--- src/rtl/fir_pkg.sv ---
// ---------------------------------------------------------------------------
// fir_pkg
// Shared definitions for the 2D FIR datapath.
//   clog2_min1      : counter width helper that never returns a zero width
//   DEFAULT_LINE_W  : pixels per line used by the filter top
//   DEFAULT_LINES   : lines per frame used by the filter top
// ---------------------------------------------------------------------------
package fir_pkg;

  localparam int DEFAULT_LINE_W = 640;
  localparam int DEFAULT_LINES  = 480;

  // A counter over a range of one value still needs a single bit of storage.
  function automatic int clog2_min1(input int value);
    int w;
    w = $clog2(value);
    return (w < 1) ? 1 : w;
  endfunction

endpackage

--- src/rtl/axis_skid_reg.sv ---
// ---------------------------------------------------------------------------
// axis_skid_reg
// Two-entry output stage: a main register driving the stream outputs and a
// skid register that catches one extra word while the consumer stalls.
// Ports:
//   clk, rst_n     : clock, asynchronous active-low reset
//   in_valid       : a new word is written this edge (producer guarantees it
//                    never asserts while skid_valid is set)
//   in_payload     : word to store
//   out_ready      : downstream accept
//   out_valid      : main entry holds a word
//   out_payload    : main entry contents
//   skid_valid     : skid entry holds a word
// ---------------------------------------------------------------------------
module axis_skid_reg #(
  parameter int PW = 11
) (
  input  logic          clk,
  input  logic          rst_n,
  input  logic          in_valid,
  input  logic [PW-1:0] in_payload,
  input  logic          out_ready,
  output logic          out_valid,
  output logic [PW-1:0] out_payload,
  output logic          skid_valid
);

  logic [PW-1:0] skid_payload;
  logic          hs;

  assign hs = out_valid & out_ready;

  // Incoming words go straight to main when main is free or being emptied;
  // otherwise they park in skid. The skid word moves up on the next
  // handshake that has no fresh word competing for main.
  always_ff @(posedge clk or negedge rst_n) begin
    if (!rst_n) begin
      out_valid    <= 1'b0;
      out_payload  <= '0;
      skid_valid   <= 1'b0;
      skid_payload <= '0;
    end else if (in_valid && (!out_valid || hs)) begin
      out_valid   <= 1'b1;
      out_payload <= in_payload;
    end else if (in_valid) begin
      skid_valid   <= 1'b1;
      skid_payload <= in_payload;
    end else if (hs && skid_valid) begin
      out_payload <= skid_payload;
      skid_valid  <= 1'b0;
    end else if (hs) begin
      out_valid <= 1'b0;
    end
  end

endmodule

--- src/rtl/fifo_stream_reader.sv ---
// ---------------------------------------------------------------------------
// fifo_stream_reader
// Drains a show-ahead FIFO into a stream master, tagging each beat with
// start-of-frame (m_tuser) and end-of-line (m_tlast).
// Ports:
//   clk, rst_n         : clock, asynchronous active-low reset
//   empty, q           : FIFO empty flag and head data
//   rd                 : FIFO pop strobe
//   m_tdata/m_tvalid/m_tready/m_tlast/m_tuser : stream master
//   frame_done         : one-cycle pulse after the last beat of a frame
// ---------------------------------------------------------------------------
module fifo_stream_reader
  import fir_pkg::*;
#(
  parameter int WIDTH  = 8,
  parameter int LINE_W = DEFAULT_LINE_W,
  parameter int LINES  = DEFAULT_LINES
) (
  input  logic             clk,
  input  logic             rst_n,
  input  logic             empty,
  input  logic [WIDTH-1:0] q,
  output logic             rd,
  output logic [WIDTH-1:0] m_tdata,
  output logic             m_tvalid,
  input  logic             m_tready,
  output logic             m_tlast,
  output logic             m_tuser,
  output logic             frame_done
);

  localparam int X_W = clog2_min1(LINE_W);
  localparam int Y_W = clog2_min1(LINES);
  localparam int PW  = WIDTH + 3;

  logic [X_W-1:0] x;
  logic [Y_W-1:0] y;
  logic           skid_valid;
  logic           tag_last;
  logic           tag_sof;
  logic           tag_eof;
  logic [PW-1:0]  in_payload;
  logic [PW-1:0]  out_payload;
  logic           main_eof;

  // Pop only when the skid entry is free, so at most two words are ever in
  // flight and m_tready never reaches rd combinationally.
  assign rd = rst_n & ~empty & ~skid_valid;

  assign tag_last = (x == X_W'(LINE_W - 1));
  assign tag_sof  = (x == '0) && (y == '0);
  assign tag_eof  = tag_last && (y == Y_W'(LINES - 1));

  assign in_payload = {tag_eof, tag_sof, tag_last, q};

  // Position counters track the next word to be popped; compared against
  // the real line/frame sizes so non-power-of-two geometries wrap correctly.
  always_ff @(posedge clk or negedge rst_n) begin
    if (!rst_n) begin
      x <= '0;
      y <= '0;
    end else if (rd) begin
      if (tag_last) begin
        x <= '0;
        y <= (y == Y_W'(LINES - 1)) ? '0 : y + 1'b1;
      end else begin
        x <= x + 1'b1;
      end
    end
  end

  axis_skid_reg #(.PW(PW)) u_skid (
    .clk         (clk),
    .rst_n       (rst_n),
    .in_valid    (rd),
    .in_payload  (in_payload),
    .out_ready   (m_tready),
    .out_valid   (m_tvalid),
    .out_payload (out_payload),
    .skid_valid  (skid_valid)
  );

  assign main_eof = out_payload[WIDTH+2];
  assign m_tuser  = out_payload[WIDTH+1];
  assign m_tlast  = out_payload[WIDTH];
  assign m_tdata  = out_payload[WIDTH-1:0];

  // Pulse once the final beat of a frame has actually been accepted.
  always_ff @(posedge clk or negedge rst_n) begin
    if (!rst_n) begin
      frame_done <= 1'b0;
    end else begin
      frame_done <= m_tvalid & m_tready & main_eof;
    end
  end

endmodule

--- config.mk ---
export PLATFORM = asap7
export DESIGN_NAME = fifo_stream_reader
export DESIGN_NICKNAME = d
export VERILOG_FILES = /design/src/rtl/fir_pkg.sv /design/src/rtl/axis_skid_reg.sv /design/src/rtl/fifo_stream_reader.sv
export SDC_FILE = /design/constraint.sdc
export NUM_CORES = 1
export LEC_CHECK = 0
export ABC_AREA = 1
export BUFFER_PORTS_ARGS = -buffer_cell BUFx3_ASAP7_75t_R
export CORE_MARGIN = 2
export CORE_UTILIZATION = 50
export CORNER = TC
export CTS_CLUSTER_SIZE = 25
export DETAILED_ROUTE_END_ITERATION = 8
export PLACE_DENSITY = 0.77
export SYNTH_ARGS = -nofsm -noshare
export SYNTH_HDL_FRONTEND = slang
export SYNTH_SLANG_ARGS = --single-unit
--- constraint.sdc ---
# times in ps, capacitances in fF
create_clock -name clk -period 256 [get_ports clk]
set_input_delay 51.2 -clock clk [delete_from_list [all_inputs] [get_ports clk]]
set_output_delay 51.2 -clock clk [all_outputs]
set_load 2 [all_outputs]
--- asap7_excerpts/config.mk ---
# From asap7/config.mk (excerpt)
# The design's config.mk overrides what is set with ?=.
export DONT_USE_CELLS          = *x1p*_ASAP7* *xp*_ASAP7*
export DONT_USE_CELLS          += SDF* ICG*
export MIN_ROUTING_LAYER       ?= M2
export MIN_CLK_ROUTING_LAYER   ?= M4
export MAX_ROUTING_LAYER       ?= M7
--- asap7_excerpts/tech.lef ---
# From asap7/lef/asap7_tech_1x_201209.lef (excerpt)
LAYER M1
  TYPE ROUTING ;
  DIRECTION VERTICAL ;
  PITCH 0.036 ;
  WIDTH 0.018 ;
END M1
LAYER M2
  TYPE ROUTING ;
  DIRECTION HORIZONTAL ;
  WIDTH 0.018 ;
  PITCH 0.045 0.036 ;
END M2
LAYER M3
  TYPE ROUTING ;
  DIRECTION VERTICAL ;
  PITCH 0.036 ;
  WIDTH 0.018 ;
END M3
LAYER M4
  TYPE ROUTING ;
  DIRECTION HORIZONTAL ;
  PITCH 0.048 ;
  WIDTH 0.024 ;
END M4
LAYER M5
  TYPE ROUTING ;
  DIRECTION VERTICAL ;
  PITCH 0.048 ;
  WIDTH 0.024 ;
END M5
LAYER M6
  TYPE ROUTING ;
  DIRECTION HORIZONTAL ;
  PITCH 0.064 ;
  WIDTH 0.032 ;
END M6
LAYER M7
  TYPE ROUTING ;
  DIRECTION VERTICAL ;
  PITCH 0.064 ;
  WIDTH 0.032 ;
  TYPE ROUTING ;
  DIRECTION VERTICAL ;
END M7
# From asap7/lef/asap7sc7p5t_28_R_1x_220121a.lef (excerpt)
SITE asap7sc7p5t
  CLASS CORE ;
  SIZE 0.054 BY 0.270 ;
END asap7sc7p5t
--- asap7_excerpts/setRC.tcl ---
# From asap7/setRC.tcl (excerpt)
# Resistance in kohm and capacitance in fF, per um of wire. Final timing uses extracted values instead.
set_layer_rc -layer M2 -resistance 4.62311E-02 -capacitance 1.84542E-01
set_layer_rc -layer M3 -resistance 3.63251E-02 -capacitance 1.53955E-01
set_layer_rc -layer M4 -resistance 2.03083E-02 -capacitance 1.89434E-01
set_layer_rc -layer M5 -resistance 1.93005E-02 -capacitance 1.71593E-01
set_layer_rc -layer M6 -resistance 1.18619E-02 -capacitance 1.76146E-01
set_layer_rc -layer M7 -resistance 1.25311E-02 -capacitance 1.47030E-01
set_wire_rc -signal -resistance 3.23151E-02 -capacitance 1.73323E-01
set_wire_rc -clock -resistance 5.13971E-02 -capacitance 1.44549E-01
--- asap7_excerpts/cells.lib ---
/* An excerpt, not the whole library; the values are those that the flow read. It holds, for a
   selection of cell families, the type with the most instances after synthesis of run 1. It also
   covers part of the worst setup path after synthesis of run 1. Some of that path's arcs have their
   delay table, with only the index points near the path's slews and loads. Of an arc's conditions,
   only those that set its delay on the path are kept. The other tables are samples, cut to their
   first index points. All files have the units and conditions of the first. Other cells, attributes
   and tables are omitted. */
/* asap7/lib/NLDM/asap7sc7p5t_INVBUF_RVT_TT_nldm_220122.lib.gz */
library (asap7sc7p5t_INVBUF_RVT_TT_nldm_211120) {
  delay_model : table_lookup;
  capacitive_load_unit (1,ff);
  leakage_power_unit : "1pW";
  time_unit : "1ps";
  voltage_unit : "1V";
  input_threshold_pct_fall : 50;
  input_threshold_pct_rise : 50;
  nom_temperature : 25;
  nom_voltage : 0.7;
  output_threshold_pct_fall : 50;
  output_threshold_pct_rise : 50;
  slew_lower_threshold_pct_fall : 10;
  slew_lower_threshold_pct_rise : 10;
  slew_upper_threshold_pct_fall : 90;
  slew_upper_threshold_pct_rise : 90;
  operating_conditions (PVT_0P7V_25C) {
    process : 1;
    temperature : 25;
    voltage : 0.7;
  }
  lu_table_template (delay_template_7x7_x1) {
    variable_1 : input_net_transition;
    variable_2 : total_output_net_capacitance;
  }
  cell (INVx1_ASAP7_75t_R) {
    area : 0.04374;
    leakage_power () {
      value : 51.1588;
    }
    pin (Y) {
      direction : output;
      function : "!A";
      timing () {
        related_pin : "A";
        timing_sense : negative_unate;
        timing_type : combinational;
        cell_fall (delay_template_7x7_x1) {
          index_1 ("10, 20, 40");
          index_2 ("0.72, 1.44, 2.88");
          values ( \
            "7.71302, 10.1596, 14.8368", \
            "10.1061, 13.3743, 18.4017", \
            "13.269, 17.8226, 24.5832" \
          );
        }
      }
    }
    pin (A) {
      direction : input;
      capacitance : 0.619928;
    }
  }
}
/* asap7/lib/NLDM/asap7sc7p5t_SEQ_RVT_TT_nldm_220123.lib */
library (asap7sc7p5t_SEQ_RVT_TT_nldm_220123) {
  lu_table_template (delay_template_7x7) {
    variable_1 : input_net_transition;
    variable_2 : total_output_net_capacitance;
  }
  power_lut_template (passive_power_template_7x1) {
    variable_1 : input_transition_time;
  }
  cell (DFFASRHQNx1_ASAP7_75t_R) {
    area : 0.37908;
    leakage_power () {
      value : 288.555;
    }
    pin (QN) {
      direction : output;
      function : "IQN";
      timing () {
        related_pin : "CLK";
        timing_sense : non_unate;
        timing_type : rising_edge;
        cell_rise (delay_template_7x7) {
          index_1 ("5, 10");
          index_2 ("2.88, 5.76");
          values ( \
            "65.0016, 79.1087", \
            "66.7304, 80.8384" \
          );
        }
      }
    }
    pin (CLK) {
      direction : input;
      capacitance : 0.462899;
      internal_power () {
        when : "(!D * !RESETN * !SETN * !QN)";
        rise_power (passive_power_template_7x1) {
          index_1 ("5, 10, 20");
          values ( \
            "0.267014, 0.264108, 0.259228" \
          );
        }
      }
    }
    pin (D) {
      direction : input;
      capacitance : 0.561679;
    }
    pin (RESETN) {
      direction : input;
      capacitance : 0.73979;
    }
    pin (SETN) {
      direction : input;
      capacitance : 1.07945;
    }
    ff (IQN,IQNN) {
      clear : "!SETN";
      clocked_on : "CLK";
      next_state : "!D";
      preset : "!RESETN";
    }
  }
}
/* asap7/lib/NLDM/asap7sc7p5t_SIMPLE_RVT_TT_nldm_211120.lib.gz */
library (asap7sc7p5t_SIMPLE_RVT_TT_nldm_211120) {
  lu_table_template (delay_template_7x7_x1) {
    variable_1 : input_net_transition;
    variable_2 : total_output_net_capacitance;
  }
  power_lut_template (power_template_7x7_x1) {
    variable_1 : input_transition_time;
    variable_2 : total_output_net_capacitance;
  }
  cell (NAND2x1_ASAP7_75t_R) {
    area : 0.08748;
    pin (Y) {
      direction : output;
      function : "(!A) + (!B)";
      timing () {
        related_pin : "A";
        timing_sense : negative_unate;
        timing_type : combinational;
        cell_rise (delay_template_7x7_x1) {
          index_1 ("10, 20, 40");
          index_2 ("1.44, 2.88, 5.76");
          values ( \
            "15.154, 20.9162, 32.3863", \
            "18.7545, 24.5881, 36.0576", \
            "25.3203, 32.1452, 43.7216" \
          );
        }
      }
    }
    pin (A) {
      direction : input;
      capacitance : 0.990183;
    }
    pin (B) {
      direction : input;
      capacitance : 0.990331;
    }
  }
  cell (NOR2x1_ASAP7_75t_R) {
    area : 0.08748;
    leakage_power () {
      value : 82.0628;
    }
    pin (Y) {
      direction : output;
      function : "(!A * !B)";
      timing () {
        related_pin : "B";
        timing_sense : negative_unate;
        timing_type : combinational;
        cell_fall (delay_template_7x7_x1) {
          index_1 ("20, 40");
          index_2 ("2.88, 5.76, 11.52");
          values ( \
            "19.867, 29.299, 48.0189", \
            "26.2043, 36.3938, 55.0684" \
          );
        }
      }
      internal_power () {
        related_pin : "B";
        rise_power (power_template_7x7_x1) {
          index_1 ("5, 10, 20");
          index_2 ("0.72, 1.44");
          values ( \
            "0.228081, 0.232551", \
            "0.22085, 0.227728", \
            "0.215885, 0.21955" \
          );
        }
      }
    }
    pin (A) {
      direction : input;
      capacitance : 1.00136;
    }
    pin (B) {
      direction : input;
      capacitance : 1.01718;
    }
  }
  cell (XOR2x2_ASAP7_75t_R) {
    area : 0.16038;
    pin (Y) {
      direction : output;
      function : "(A * !B) + (!A * B)";
      timing () {
        related_pin : "A";
        timing_sense : negative_unate;
        timing_type : combinational;
        when : "B";
        cell_rise (delay_template_7x7_x1) {
          index_1 ("20, 40, 80");
          index_2 ("1.44, 2.88, 5.76");
          values ( \
            "37.0541, 40.8184, 47.3287", \
            "42.2355, 46.0374, 52.5525", \
            "49.7168, 53.4988, 60.0022" \
          );
        }
      }
    }
    pin (A) {
      direction : input;
      capacitance : 0.920837;
    }
    pin (B) {
      direction : input;
      capacitance : 0.972031;
    }
  }
}
== Cells and area after synthesis of run 1, for the excerpt's cell types ==
Cells by type
  DFFASRHQNx1: count 44, total area 16.680 um2
  INVx1: count 39, total area 1.706 um2
  NOR2x1: count 28, total area 2.449 um2
  NAND2x1: count 15, total area 1.312 um2
  XOR2x2: count 8, total area 1.283 um2
  types not in the excerpt (31): count 114, total area 13.676 um2
  all cells: count 248, total area 37.106 um2

== Slew, load and delay along the worst setup path after synthesis of run 1 ==
OpenSTA, ideal clock, no wires.
Launch
  kind: register to register
  clock arrival at the launching flip-flop: 0.0 ps
Arcs
  DFFASRHQNx1: pins CLK -> QN, transitions rise -> rise, input transition 0.0 ps, output load 4.51 fF, cell delay 71.3 ps
  NOR2x2: pins A -> Y, transitions rise -> fall, input transition 52.9 ps, output load 4.39 fF, cell delay 27.9 ps
  NAND2x1: pins A -> Y, transitions fall -> rise, input transition 29.5 ps, output load 2.18 fF, cell delay 25.1 ps
  INVx1: pins A -> Y, transitions rise -> fall, input transition 29.6 ps, output load 2.04 fF, cell delay 17.9 ps
  NAND2x2: pins B -> Y, transitions fall -> rise, input transition 20.4 ps, output load 3.80 fF, cell delay 18.9 ps
  NOR2x1: pins B -> Y, transitions rise -> fall, input transition 24.2 ps, output load 3.02 fF, cell delay 21.6 ps
  XOR2x2: pins A -> Y, transitions fall -> rise, input transition 30.6 ps, output load 0.56 fF, cell delay 37.5 ps
At the end point
  arrival time: 220.2 ps
  data required time: 237.0 ps
  slack: 16.8 ps

==> impl_metrics.csv, run 1 <==
group,metric,value,unit
logic_synthesis,synth_ff_type,"DFFASRHQNx1",
critical_path,arrival,197,ps
placed_design,io_buffer_count,24,
logic_synthesis,synth.area.top_cells,"DFFASRHQNx1, NOR2x1, OAI21x1",
cts,clkLatencyLatePin,56,ps
floorplanning,rows,31,
placed_design,dp_hpwl,469,um
sta,finalCritPeriodShare,97.1,%
sta,relSlewSlack,58.0,%
critical_path,max_stage_delay,76,ps
floorplanning,die-width,12.6,um
critical_path,worstSetupStartpointType,"flop",
critical_path,crit_type,"reg2out",
finish,layout-drive-gt1-share,30.3,%
global_routing,grt_max_degree,45,
floorplanning,start_util,52.0,%
critical_path,path_cells,"AND3x4, BUFx4f",
power,p_leak,0.0331,uW
global_routing,gr-total-overflow,0,
sta,whs,4.94,ps
floorplanning,die_h,12.6,um
detailed_routing,vias,2279,
sta,hold_violations,0,
global_routing,grt.total_usage,4.74,%
logic_synthesis,synthArstFlopShare,100,%
sta,slew_violations,0,
critical_path,crit_family,"flip-flops",
sta,rsz0062_at_grt,"false",
sta,finClkSkew,6.54,ps
cts,numCtsBuffers,5,
detailed_routing,drcViolationCount,0,
cts,clk_pin_slew,42,ps
job,cap_violations,0,
status,status,"completed",
cts,cts-htree-levels,2,
global_routing,grt_pass1_wl,1000,um
hold_path,hold_path.class,"in2reg",
detailed_routing,antenna_left,0,
logic_synthesis,syn-instance-count,248,
logic_synthesis,synth.most_common_cell,"DFFASRHQNx1",
logic_synthesis,synth_top_area_cell,"DFFASRHQNx1",
floorplanning,ios,25,
logic_synthesis,ys_ff_latch,44,
critical_path,crit_required,205,ps
logic_synthesis,ys_top_cells_by_count,"DFFASRHQNx1, INVx1, NOR2x1, OAI21x1, NAND2x1",
finish,final_nets,341,
logic_synthesis,syn_avg_cell_area,0.150,um2
cts,clockRootBuffer,"BUFx2",
critical_path,slowest_stage,"DFFASRHQNx1",
detailed_routing,wl_per_cell,1.55,um
placed_design,gp_congestion,0.547,
power,power.density,18500,nW/um2
sta,worst_pin_slew,134,ps
finish,n_antenna_cell,0,
sta,finalSetupViolations,0,
logic_synthesis,synth.top_cell.area_share,45.0,%
critical_path,crit_fanout,5,
detailed_routing,dr.pass1.iters,4,
cts,cts.sinks,44,
sta,tns,0,ps
cts,cts.path.max_buffers,2,
logic_synthesis,synth_area,37.1,um2
cts,cts_tree,"built",
global_routing,grt_pass1_vias,2117,
sta,finalCriticalPeriod,249,ps
critical_path,cp_num_buf_inv,1,
detailed_routing,drt-initial-drc-count,49,
power,ir_drop,3.74,mV
logic_synthesis,ys_warn_count,1,
logic_synthesis,yosysUniqueCellTypes,36,
critical_path,end_kind,"output port",
finish,syn_to_final_growth,19.1,%
floorplanning,die_area,159,um2
power,power,818,uW
detailed_routing,post_drt_via_cell_ratio,5.81,
sta,max_freq,4.02,GHz
floorplanning,core,71.4,um2
detailed_routing,wl,607,um
logic_synthesis,yosysSeqAreaShare,45.0,%
[logic make-up (layout without fill, tap and decap cells)]
group / Yosys count / in the layout / share of synthesized area (%)
other: 1 / 44 / 0.118
DFF: 44 / 44 / 45.0
xor gates and xnor gates: 10 / 10 / 4.36
buffers and inverters: 58 / 97 / 10.3
AOI/OAI and AO/OA: 56 / 56 / 17.2
and+or+nand+nor: 79 / 79 / 23.1
[per-layer routing]
| metal | wire length, um | part of all wire, % | GRT usage, % |
|---|---|---|---|
| M2 | 246 | 41 | 11.2 |
| M3 | 303 | 50 | 9.36 |
| M4 | 44 | 7.2 | 1.28 |
| M5 | 13 | 2.1 | 1.23 |
| M6 | 0 | 0 | 0 |
| M7 | 0 | 0 | 0 |
[power by group]
group	switching (uW)	leakage, uW	internal (uW)
clock	65.5	0.000793	41.7
combinational	181	0.0244	170
sequential	60.7	0.00795	299
[flip-flops by register name, summed over array words and instances, names as in the netlist]
| register | flops |
|---|---|
| u_skid.skid_payload | 11 |
| u_skid.out_valid | 1 |
| u_skid.skid_valid | 1 |
| x | 10 |
| y | 9 |
| u_skid.out_payload | 11 |
| frame_done | 1 |
[area by class of cell]
class                   count  area [um2]
flip-flops and latches     44        16.7
clock inverters             1      0.0729
inverters                  44        2.25
fillers                   341        27.2
well taps                  62        1.81
multi-input cells         145        16.7
repair buffers             45        4.14
clock buffers               7       0.642
tie cells                  44        1.92
[stage by stage]
| stage | cell area [um2] | utilization [%] | setup slack, ps | instances |
|---|---|---|---|---|
| 2_1_floorplan | 39.0 | - | 16.8 | 291 |
| 3_3_place_gp | 42.7 | 59.8 | 13.4 | 377 |
| 3_5_place_dp | 42.7 | 59.8 | 11.6 | 377 |
| 4_1_cts | 43.6 | 61.1 | 0.317 | 386 |
| 5_1_grt | 44.2 | 61.9 | 0.613 | 392 |
| 6_report | 44.2 | 61.9 | 7.36 | 392 |
[final timing paths]
check	startpoint	endpoint	slack, ps	cells past startpoint
max	u_skid.skid_valid$_DFFE_PN0P_	rd	7	2
min	q[1]	u_skid.out_payload[1]$_DFFE_PN0P_	5	3
max reg2reg	x[0]$_DFFE_PN0P_	y[5]$_DFFE_PN0P_	11	6
min reg2reg	u_skid.out_payload[4]$_DFFE_PN0P_	u_skid.out_payload[4]$_DFFE_PN0P_	53	1
max in group asynchronous	rst_n	y[5]$_DFFE_PN0P_	191	2
min in group asynchronous	rst_n	u_skid.skid_payload[7]$_DFFE_PN0P_	23	2
[placed cells by master, fill, tap and decap left out, drive strengths merged]
master      n
BUF        52
INV        45
DFFASRHQN  44
TIEHI      44
NOR2       33
AO21       22
OAI21      18
NAND2      18
XOR2        8
AOI22       8
NAND3       8
AND2        6
AND3        6
AOI21       5
AND4        3
OR3         2
NOR3        2
XNOR2       2
OR2         1
OA21        1
OAI22       1
AOI211      1
[timing repair]
| item | 4_1_cts | 5_1_grt |
|---|---|---|
| endpoints found under the hold margin | 0 | 0 |
| setup buffers | 1 | 6 |
| resized for setup | 1 | 1 |
| gates cloned | 0 | 0 |
| setup endpoints to repair | 1 | 3 |
| pin swaps | 0 | 1 |
| hold buffers | 0 | 0 |
[worst register-to-register path: stages (launching register included)]
cell	delay, ps
DFFASRHQNx1	76
NOR2x2	25
NAND3x2	30
NOR3x2	21
BUFx3	32
AO21x1	30
NAND2x1	11
No activity file was read; power rests on OpenSTA's default activity.
==> inputs of run 2 (changes only) <==
- PLACE_DENSITY: 0.77 -> 0.71
==> impl_metrics.csv, run 2 (synthesis gave the netlist of run 1 again) <==
group,metric,value,unit
critical_path,crit_fanout,9,
detailed_routing,drcViolationCount,0,
detailed_routing,dr.pass1.iters,3,
power,ir_drop,4.22,mV
detailed_routing,wl_m4,38,um
sta,relSlewSlack,54.1,%
placed_design,io_buffer_count,24,
cts,clkLatencyLatePin,55,ps
floorplanning,start_util,52.0,%
critical_path,end_kind,"flop",
power,p_sw,304,uW
sta,finalCritPeriodShare,96.5,%
critical_path,worstSetupStartpointType,"flop",
floorplanning,die_h,12.6,um
floorplanning,core,71.4,um2
status,status,"completed",
sta,finalSetupViolations,0,
floorplanning,die_area,159,um2
cts,clockRootBuffer,"BUFx2",
critical_path,crit_required,292,ps
sta,worst_pin_slew,147,ps
detailed_routing,wl,577,um
cts,cts-htree-levels,2,
global_routing,grt_max_degree,45,
critical_path,crit_type,"reg2reg",
cts,cts.sinks,44,
sta,finClkSkew,4.92,ps
sta,tns,0,ps
floorplanning,rows,31,
finish,reg.largest.list,"u_skid.out_payload x11, u_skid.skid_payload x11, x x10",
sta,rsz0062_at_grt,"false",
finish,layout-drive-gt1-share,29.4,%
power,combPwrFrac,41.3,%
placed_design,placed_area,42.8,um2
power,power.density,18900,nW/um2
hold_path,hold_path.class,"in2reg",
sta,max_freq,4.05,GHz
sta,whs,4.99,ps
power,power_frac_seq,42.9,%
finish,final_core_util,61.7,%
cts,numCtsBuffers,5,
placed_design,gp_congestion,0.544,
cts,cts.path.max_buffers,2,
power,power,834,uW
detailed_routing,wl_m3,275,um
finish,syn_to_final_growth,18.8,%
cts,clk_pin_slew,40,ps
finish,n_antenna_cell,0,
detailed_routing,post_drt_via_cell_ratio,5.66,
power,p_leak,0.0330,uW
power,swShare,36.4,%
finish,final_nets,337,
global_routing,grt_pass1_vias,2007,
critical_path,arrival,283,ps
detailed_routing,wl_per_cell,1.49,um
global_routing,gr-total-overflow,0,
detailed_routing,vias,2196,
detailed_routing,wirelength_m2,246,um
placed_design,dp_hpwl,447,um
cts,cts_tree,"built",
detailed_routing,drt-initial-drc-count,43,
sta,slew_violations,0,
finish,final_cell_mix,"DFFASRHQNx1, TIEHIx1, INVx1, BUFx3, NOR2x1",
global_routing,grt_pass1_wl,979,um
sta,hold_violations,0,
floorplanning,ios,25,
power,clockPowerShare,15.8,%
floorplanning,die-width,12.6,um
finish,fin_area,44.1,um2
global_routing,grt.total_usage,4.57,%
sta,finalCriticalPeriod,247,ps
detailed_routing,antenna_left,0,
job,cap_violations,0,
power,internal_power,530,uW
-- run 2: final timing paths --
kind	start	end	slack, ps	cells past startpoint
min in group asynchronous	rst_n	frame_done$_DFF_PN0_	20	2
max in group asynchronous	rst_n	u_skid.skid_valid$_DFFE_PN0P_	192	2
worst min-delay path	q[2]	u_skid.out_payload[2]$_DFFE_PN0P_	5	3
worst min register to register	u_skid.out_payload[2]$_DFFE_PN0P_	u_skid.out_payload[2]$_DFFE_PN0P_	54	1
worst max register to register	u_skid.skid_valid$_DFFE_PN0P_	u_skid.out_payload[1]$_DFFE_PN0P_	9	6
worst max-delay path	u_skid.skid_valid$_DFFE_PN0P_	u_skid.out_payload[1]$_DFFE_PN0P_	9	6
-- run 2: per-layer routing --
metal | share of wire [%] | vias up | track usage, %
M1 | - | 879 | -
M6 | 0 | 0 | 0
M2 | 43 | 1215 | 11.2
M3 | 48 | 85 | 8.57
M5 | 2.8 | 0 | 1.16
M4 | 6.6 | 17 | 1.37
M7 | 0 | - | 0
-- run 2: stage by stage --
step / cells / worst slack [ps]
after floorplan: 291 / 16.8
final: 388 / 8.86
after detailed placement: 377 / 5.75
after global placement: 377 / 5.67
after global routing: 388 / 1.09
after CTS: 386 / 3.41
-- run 2: repair_timing --
item,in CTS,in global routing
setup buffers,1,2
resized for setup,1,0
endpoints found under the setup margin,1,4
hold buffers,0,0
-- run 2: final cells by class --
type / count / area (um2)
repair buffers: 41 / 3.82
clock buffers: 8 / 0.948
flip-flops and latches: 44 / 16.7
tie cells: 44 / 1.92
multi-input cells: 145 / 16.7
well taps: 62 / 1.81
fillers: 401 / 27.3
inverters: 44 / 2.25
-- run 2: power groups by stage --
stage,combinational [uW],clock [uW],sequential (uW)
finish,345,132,358
floorplan,267,0,367
detailed placement,338,0,367
global placement,335,0,367
CTS,344,133,359
global route,364,140,363
-- run 2: critical path: stages, from the launching register on --
cell and delay, ps:
DFFASRHQNx1 71, BUFx3 26, INVx1 10, AND3x1 54, BUFx6f 36, AOI22x1 17
OAI21x1 10
